==> src/rtl/rob_dur_avg.sv <==
// Windowed mean (and optional max) of ROB residency samples on three channels,
// drained round-robin through one ready/valid slot. Define ROB_DUR_AVG_MAX_EN to build the max path.
module rob_dur_avg #(
  parameter int unsigned DUR_W  = 10,
  parameter int unsigned LOG2_N = 4
) (
  input  logic             clk,
  input  logic             reset,
  input  logic [DUR_W-1:0] dur_dp,
  input  logic             dur_dp_vld,
  input  logic [DUR_W-1:0] dur_fast,
  input  logic             dur_fast_vld,
  input  logic [DUR_W-1:0] dur_slow,
  input  logic             dur_slow_vld,
  output logic             out_vld,
  input  logic             out_rdy,
  output logic [1:0]       out_ch,
  output logic [DUR_W-1:0] out_avg,
  output logic [DUR_W-1:0] out_max,
  output logic [2:0]       ovf
);

  localparam int unsigned SUM_W = DUR_W + LOG2_N;

  logic [2:0]        smp_vld;
  logic [DUR_W-1:0]  smp_dur    [3];
  logic [LOG2_N-1:0] cnt_q      [3];
  logic [SUM_W-1:0]  sum_q      [3];
  logic [SUM_W-1:0]  win_sum    [3];
  logic [DUR_W-1:0]  pend_avg_q [3];
  logic [2:0]        close;
  logic [2:0]        pend_q;
  logic [2:0]        ovf_q;
  logic [1:0]        rr_q;
  logic [2:0]        rr_idx;
  logic              slot_load;
  logic              found;
  logic [1:0]        gsel;
  logic [2:0]        grant;
  logic              out_vld_q;
  logic [1:0]        out_ch_q;
  logic [DUR_W-1:0]  out_avg_q;

  assign smp_vld    = {dur_slow_vld, dur_fast_vld, dur_dp_vld};
  assign smp_dur[0] = dur_dp;
  assign smp_dur[1] = dur_fast;
  assign smp_dur[2] = dur_slow;

  always_comb begin
    for (int c = 0; c < 3; c++) begin
      close[c]   = smp_vld[c] && (cnt_q[c] == {LOG2_N{1'b1}});
      win_sum[c] = sum_q[c] + SUM_W'(smp_dur[c]);
    end
  end

  // Round-robin search starting at rr_q, wrapping slow -> dp.
  always_comb begin
    found  = 1'b0;
    gsel   = 2'd0;
    rr_idx = 3'd0;
    for (int i = 0; i < 3; i++) begin
      rr_idx = {1'b0, rr_q} + 3'(i);
      if (rr_idx >= 3'd3) rr_idx = rr_idx - 3'd3;
      if (!found && pend_q[rr_idx[1:0]]) begin
        found = 1'b1;
        gsel  = rr_idx[1:0];
      end
    end
    slot_load = !out_vld_q || out_rdy;
    grant     = '0;
    if (slot_load && found) grant[gsel] = 1'b1;
  end

  always_ff @(posedge clk) begin
    if (reset) begin
      for (int c = 0; c < 3; c++) begin
        cnt_q[c]      <= '0;
        sum_q[c]      <= '0;
        pend_avg_q[c] <= '0;
      end
      pend_q    <= '0;
      ovf_q     <= '0;
      rr_q      <= 2'd0;
      out_vld_q <= 1'b0;
      out_ch_q  <= 2'd0;
      out_avg_q <= '0;
    end else begin
      for (int c = 0; c < 3; c++) begin
        if (smp_vld[c]) begin
          if (close[c]) begin
            cnt_q[c] <= '0;
            sum_q[c] <= '0;
          end else begin
            cnt_q[c] <= cnt_q[c] + LOG2_N'(1);
            sum_q[c] <= win_sum[c];
          end
        end
        // A grant on the same edge frees the slot, so the new result is kept.
        if (close[c] && (!pend_q[c] || grant[c])) begin
          pend_q[c]     <= 1'b1;
          pend_avg_q[c] <= win_sum[c][SUM_W-1:LOG2_N];
        end else if (grant[c]) begin
          pend_q[c] <= 1'b0;
        end
        if (close[c] && pend_q[c] && !grant[c]) ovf_q[c] <= 1'b1;
      end
      if (slot_load) begin
        out_vld_q <= found;
        if (found) begin
          out_ch_q  <= gsel;
          out_avg_q <= pend_avg_q[gsel];
          rr_q      <= (gsel == 2'd2) ? 2'd0 : gsel + 2'd1;
        end
      end
    end
  end

`ifdef ROB_DUR_AVG_MAX_EN
  logic [DUR_W-1:0] max_q      [3];
  logic [DUR_W-1:0] win_max    [3];
  logic [DUR_W-1:0] pend_max_q [3];
  logic [DUR_W-1:0] out_max_q;

  always_comb begin
    for (int c = 0; c < 3; c++) begin
      win_max[c] = (smp_dur[c] > max_q[c]) ? smp_dur[c] : max_q[c];
    end
  end

  always_ff @(posedge clk) begin
    if (reset) begin
      for (int c = 0; c < 3; c++) begin
        max_q[c]      <= '0;
        pend_max_q[c] <= '0;
      end
      out_max_q <= '0;
    end else begin
      for (int c = 0; c < 3; c++) begin
        if (smp_vld[c]) max_q[c] <= close[c] ? '0 : win_max[c];
        if (close[c] && (!pend_q[c] || grant[c])) pend_max_q[c] <= win_max[c];
      end
      if (slot_load && found) out_max_q <= pend_max_q[gsel];
    end
  end

  assign out_max = out_max_q;
`else
  assign out_max = '0;
`endif

  assign out_vld = out_vld_q;
  assign out_ch  = out_ch_q;
  assign out_avg = out_avg_q;
  assign ovf     = ovf_q;

endmodule

==> config.mk <==
export PLATFORM = ihp-sg13g2
export DESIGN_NAME = rob_dur_avg
export DESIGN_NICKNAME = d
export VERILOG_FILES = /design/src/rtl/rob_dur_avg.sv
export SDC_FILE = /design/constraint.sdc
export NUM_CORES = 1
export LEC_CHECK = 0
export ABC_AREA = 1
export BUFFER_PORTS_ARGS = -buffer_cell sg13g2_buf_1
export CORE_MARGIN = 24
export CORE_UTILIZATION = 59
export DETAILED_ROUTE_END_ITERATION = 8
export PLACE_DENSITY_LB_ADDON = 0.3
export SLEW_MARGIN = 20
export SYNTH_ARGS = -nofsm -noshare
export SYNTH_HDL_FRONTEND = slang
export SYNTH_SLANG_ARGS = --single-unit
==> constraint.sdc <==
create_clock -name clk -period 2.23 [get_ports clk]
set_clock_uncertainty 0.15 [all_clocks]
set_input_delay 0.446 -clock clk [delete_from_list [all_inputs] [get_ports clk]]
set_output_delay 0.446 -clock clk [all_outputs]
set_load 0.1 [all_outputs]
==> impl_metrics.yaml, run 1 <==
sta:
  final_hold_viol_count: 0
  fin_crit_sh: 0.919
  drv_slew: 0
  fin_ws_ps: 181
  tightest_slew_ps: 447
  totalNegativeSetupSlack_ps: 0
  finalSetupViolCount: 0
  fmax_mhz: 488
  max_slew_margin: 0.822
  holdWs_ps: 149
  rsz0062_at_grt: "no"
  drv_fanout: 1
  period_minus_slack_ps: 2050
drt:
  drtAntennaViolNets: 0
  vias: 5107
  drt-vias-per-instance: 5.45
  first_iter_violations: 358
  wl_um: 19300
  dr.pass1.iters: 4
  drc: 0
  wl_per_cell_um: 20.6
worst_hold_path:
  hold_path.class: "register to register"
clock_tree:
  clock_sinks: 104
  numCtsBuffers: 17
  root_buffer: "buf_4"
  clk_latency_ps: 350
  htree_levels: 4
  path_clk_slew_ps: 40
  cts.hold.buffers_added: 0
  cts_buffer_depth: 2
  cts_tree: "done"
  cts_setup_buffers: 0
  cts_resized: 0
critical_path:
  cp_data_required_time_ps: 2290
  worstPathCellList: "inv_4 -> nor2_2 -> nor2_2 -> nand2_1 -> nand3_1 -> nand2b_1 -> nor2_2 -> nand2_1 -> nand3_1 -> nand2_2 -> nand2_2 -> nand2_2 -> nand2_1 -> nor2_1 -> nor3_2 -> buf_1 -> nand2_1 -> o21ai_1"
  reg2reg_setup_slack_ps: 180
  start_kind: "register"
  crit_type: "register to register"
  max_stage_delay_ps: 250
  cp_slowest_cell: "dfrbpq_1"
  cp_common_cell: "nand2_1"
  worst_setup_path_end_kind: "register"
  cp_max_fo: 5
  crit_arrival_ps: 2110
floorplanning:
  ios: 62
  die_area_um2: 32800
  fp.dieW_um: 181
  core_um2: 17100
  start_util: 0.612
  die_h_um: 181
  tapCellCount: 0
  row_count: 34
pwr:
  p_per_area_nw_per_um2: 345
  switching_share: 0.193
  switching_power_mw: 0.804
  leakagePower_nw: 365
  power_frac_clock: 0.243
  sequentialPowerShare: 0.652
  p_comb_frac: 0.106
  power_mw: 4.17
  ir_drop_mv: 8.28
  power.internal_mw: 3.36
status:
  violations: "max-fanout violations"
  status: "finished, violations left"
synthesis:
  ys_warn_count: 2
  synthCells: 743
  syn_area_um2: 10500
  synth.avg_cell_area_um2: 14.1
  ys_ff_latch: 104
  ys_types: 30
  seq_area_frac_synth: 0.487
placed_design:
  gp_congestion: 0.491
  post-place-ws_ps: 59.3
  hpwl_um: 16000
  dp_cells: 910
  io_buffers: 51
  place_area_um2: 11600
global_route:
  grt_first_pass_wirelength_um: 31400
  overflow: 0
  grt_usage: 0.0810
  grt_pass1_vias: 5079
  grt_antenna_before_repair: 0
  grt_max_degree: 17
cells_and_area:
  diodes: 0
  design_area_um2: 12100
  regArea_um2: 5090
  drive_gt1_frac: 0.0534
  n_fill_cell: 840
  fin_cells: 937
  multi_input_area_um2: 4550
  final_util: 0.707
  syn_to_final_growth_pct: 15.6
  final_nets: 967
job:
  maxCapViolCount: 0
[state kept, by name, summed over array words and instances, names as in the netlist]
signal / flops
cnt_q: 12
rr_q: 2
ovf: 3
out_avg: 10
pend_q: 3
sum_q: 42
pend_avg_q: 30
out_ch: 1
out_vld: 1
[cell families after synthesis]
family,after synthesis,share of synthesized area
compound gates,138,0.127
xor+xnor,38,0.0528
simple gates,331,0.256
flops,104,0.487
buf+inv,130,0.0760
other cells,2,0.00139
[layout make-up]
class,instances,area share
clock buffers,17,0.0324
clock inverters,8,0.00360
inverters,105,0.0480
multi-input cells,507,0.377
flip-flops and latches,104,0.421
tie cells,114,0.0684
repair buffers,82,0.0494
[routing by layer]
| layer | global-route usage | up-vias | routed length (µm) |
|---|---|---|---|
| Metal5 | 0 | - | 0 |
| Metal4 | 0.00108 | 0 | 639 |
| Metal3 | 0.112 | 139 | 7660 |
| Metal2 | 0.224 | 2269 | 11000 |
| Metal1 | - | 2699 | - |
[final timing paths]
check                                         to        startpoint  depth (start not counted)
worst max-delay path            pend_avg_q[1][1]           rr_q[1]                         18
worst min-delay path            pend_avg_q[1][7]  pend_avg_q[1][7]                          2
worst max register to register  pend_avg_q[1][1]           rr_q[1]                         18
worst min register to register  pend_avg_q[1][7]  pend_avg_q[1][7]                          2
[critical path, delay by kind of cell, from the launching register on]
kind / cells / cell delay (ps)
AOI/OAI and AO/OA: 1 / 50
buffers and inverters: 2 / 170
DFF: 1 / 250
and+or+nand+nor: 15 / 1280
[Yosys cell counts]
cell type  instances  area (µm²)
nand2_1          169        1230
dfrbpq_1         104        5090
inv_1            102         555
o21ai_1           76         689
nor2_1            57         414
a21oi_1           41         372
nand3_1           31         281
buf_1             23         167
nand2b_1          22         200
xnor2_1           20         290
xor2_1            18         261
nand2_2           15         163
nor2b_1           11        99.8
a22oi_1            9        97.6
nor2_2             9        98.0
nor3_1             6        54.4
a21o_1             5        63.5
a221oi_1           5        72.6
and3_1             3        38.1
a21oi_2            2        29.0
buf_8              2        47.2
inv_2              2        14.5
nand3b_1           2        25.4
nand4_1            2        21.8
nor3_2             2        32.7
inv_4              1        10.9
nor2b_2            1        12.7
or2_1              1        9.07
tiehi              1        7.26
tielo              1        7.26
[power groups by stage]
stage | clock network, mW | registers, mW | logic, mW
after floorplan | 0 | 2.73 | 0.332
after global placement | 0 | 2.74 | 0.408
after detailed placement | 0 | 2.74 | 0.428
after CTS | 1.03 | 2.71 | 0.431
after global routing | 1.09 | 2.72 | 0.496
final | 1.01 | 2.71 | 0.440
[cell usage in the layout (no fill, tap or decap)]
cell / netlist / layout
buf_8: 2 / 16
nor3_1: 6 / 6
nor2b_2: 1 / 1
nand2b_1: 22 / 22
inv_2: 2 / 2
o21ai_1: 76 / 76
nand2_1: 169 / 169
or2_1: 1 / 1
nor2_2: 9 / 9
nor2_1: 57 / 57
a221oi_1: 5 / 5
tielo: 1 / 10
a21o_1: 5 / 5
a22oi_1: 9 / 9
nand3b_1: 2 / 2
nand3_1: 31 / 31
buf_1: 23 / 81
and3_1: 3 / 3
a21oi_2: 2 / 2
tiehi: 1 / 104
nor2b_1: 11 / 11
xor2_1: 18 / 18
xnor2_1: 20 / 20
buf_4: 0 / 1
nand4_1: 2 / 2
nor3_2: 2 / 2
nand2_2: 15 / 15
dfrbpq_1: 104 / 104
inv_1: 102 / 110
a21oi_1: 41 / 41
inv_4: 1 / 1
buf_2: 0 / 1
No activity file was read; power rests on OpenSTA's default activity.
==> run 2, diff against run 1 <==
--- a/config.mk
+++ b/config.mk
@@ -8,8 +8,9 @@
 export ABC_AREA = 1
 export BUFFER_PORTS_ARGS = -buffer_cell sg13g2_buf_1
 export CORE_MARGIN = 24
-export CORE_UTILIZATION = 59
+export CORE_UTILIZATION = 55
 export DETAILED_ROUTE_END_ITERATION = 8
+export MAX_ROUTING_LAYER = Metal4
 export PLACE_DENSITY_LB_ADDON = 0.3
 export SLEW_MARGIN = 20
 export SYNTH_ARGS = -nofsm -noshare
==> run 2 against run 1 <==
The flow still finishes with violations (max-fanout violations). Power is 0.18% lower. Via count is 3.9% lower. Hold slack worse by 5.6 ps. Wire length is 3.0% lower. Clock-buffer cell count stayed put. Cell area is 0.21% lower. Clock power hardly changed. Critical path type unchanged.
==> impl_metrics.yaml, run 2 (synthesis gave the netlist of run 1 again) <==
cells_and_area:
  largest-register: "sum_q"
  syn_to_final_growth_pct: 15.4
  n_fill_cell: 956
  final_cell_mix: "169 x nand2_1, 110 x inv_1, 104 x tiehi, 103 x dfrbpq_1"
  drive_gt1_frac: 0.0557
  largest_register_ffs: 42
  largest_registers: "sum_q: 42 flops, pend_avg_q: 30 flops, cnt_q: 12 flops"
  final_nets: 963
  layout_commonest_cell: "nand2_1"
  diodes: 0
clock_tree:
  path_clk_slew_ps: 40
  clk_latency_ps: 340
  cts_resized: 0
  cts_setup_buffers: 0
  cts_tree: "done"
  clock_sinks: 104
  numCtsBuffers: 17
  cts.hold.buffers_added: 0
  root_buffer: "buf_4"
  htree_levels: 4
  cts_buffer_depth: 2
global_route:
  grt_usage: 0.103
  grt_first_pass_wirelength_um: 30200
  grt_max_degree: 17
  grt_pass1_vias: 4995
  overflow: 0
  grt_antenna_before_repair: 0
floorplanning:
  core_um2: 18200
  start_util: 0.574
  ios: 62
  fp.dieW_um: 186
  row_count: 35
  tapCellCount: 0
  die_h_um: 186
  die_area_um2: 34600
sta:
  final_hold_viol_count: 0
  max_slew_margin: 0.825
  finalSetupViolCount: 0
  period_minus_slack_ps: 2020
  totalNegativeSetupSlack_ps: 0
  fin_crit_sh: 0.907
  fmax_mhz: 495
  drv_slew: 0
  rsz0062_at_grt: "no"
  drv_fanout: 1
  tightest_slew_ps: 438
critical_path:
  crit-reg2reg-launch: "rr_q[0]"
  worst_setup_path_end_kind: "register"
  crit_type: "register to register"
  cp_max_fo: 6
  reg2reg_depth: 18
  cp_common_cell: "nand2_1"
  r2r_end: "pend_avg_q[1][1]"
  crit_arrival_ps: 2070
  cp_slowest_cell: "dfrbpq_1"
  worstPathCellList: "inv_2 -> nor2_2 -> nor2_2 -> nand2_1 -> nand3_1 -> nand2b_1 -> nor2_2 -> nand2_1 -> nand3_1 -> nand2_2 -> nand2_2 -> nand2_2 -> nand2_1 -> nor2_1 -> nor3_2 -> buf_2 -> nand2_1 -> o21ai_1"
  reg2reg_setup_slack_ps: 210
  cp_data_required_time_ps: 2280
  critPathBufInv: 2
  path_delay_family: "simple AND/OR/NAND/NOR gates"
  start_kind: "register"
  max_stage_delay_ps: 230
drt:
  drt-vias-per-instance: 5.26
  first_iter_violations: 236
  route.metal3.wl_um: 7540
  dr.pass1.iters: 4
  wl_um: 18700
  vias: 4906
  metal2_length_um: 10500
  metal4_length_um: 647
  drc: 0
  drtAntennaViolNets: 0
  wl_per_cell_um: 20.0
pwr:
  ir_drop_mv: 5.32
  leakagePower_nw: 432
  p_comb_frac: 0.103
  power_frac_clock: 0.244
  switching_power_mw: 0.797
  sequentialPowerShare: 0.653
  switching_share: 0.192
  power.internal_mw: 3.36
  p_per_area_nw_per_um2: 345
  power_mw: 4.16
status:
  status: "finished, violations left"
  violations: "max-fanout violations"
placed_design:
  hpwl_um: 15300
  gp_congestion: 0.582
  io_buffers: 51
worst_hold_path:
  hold_path.class: "register to register"
  min_to: "cnt_q[2][3]"
  worstHoldPathCells: 2
  hp-start: "cnt_q[2][3]"
job:
  maxCapViolCount: 0
==> run 2: cell count changes in the layout (fill, tap and decap cells not counted), sizes merged <==
cell	previous run	this run
buf	99	95
==> run 2: cell type report <==
cell class | count | area [µm²] | area share
clock buffer | 17 | 392 | 0.0325
tie | 114 | 827 | 0.0686
sequential | 104 | 5100 | 0.423
multi-input combinational | 507 | 4550 | 0.377
timing repair buffer | 78 | 570 | 0.0472
clock inverter | 8 | 43.5 | 0.00361
inverter | 105 | 581 | 0.0481
==> run 2: power groups by stage <==
stage          combinational, mW  sequential [mW]  clock, mW
2_1_floorplan              0.332             2.73          0
3_3_place_gp               0.402             2.74          0
3_5_place_dp               0.422             2.74          0
4_1_cts                    0.425             2.71       1.03
5_1_grt                    0.484             2.72       1.10
6_report                   0.428             2.72       1.02
==> run 2: through the flow <==
stage / util / area [µm²] / worst slack [ps] / hold WS, ps / cells
global placement: 0.638 / 11600 / 131 / 127 / 908
finish: 0.662 / 12100 / 208 / 143 / 933
detailed placement: 0.638 / 11600 / 37.2 / 135 / 908
global route: 0.662 / 12100 / 15.4 / 152 / 933
CTS: 0.662 / 12100 / 150 / 146 / 933
floorplan: - / 11300 / 406 / 119 / 855
==> run 2: metal layers <==
layer,track usage,share of wire,vias to the layer above
Metal4,0.00287,0.035,0
Metal3,0.108,0.40,109
Metal1,-,-,2680
Metal2,0.197,0.56,2117
Metal5,-,0,-
==> run 2: worst max path at each step <==
stage	startpoint	endpoint	depth (start not counted)
3_3_place_gp	dur_fast[0]	pend_avg_q[1][7]	18
5_1_grt	rr_q[0]	pend_avg_q[1][1]	18
6_report	rr_q[0]	pend_avg_q[1][1]	18
4_1_cts	rr_q[1]	pend_avg_q[1][1]	18
2_1_floorplan	dur_dp[0]	sum_q[0][13]	17
3_5_place_dp	dur_fast[0]	pend_avg_q[1][7]	18
==> run 2: tightest hold or removal path, cell delays in order (launching register included) <==
cell and delay, ps:
dfrbpq_1 170, inv_1 40, a21oi_1 50
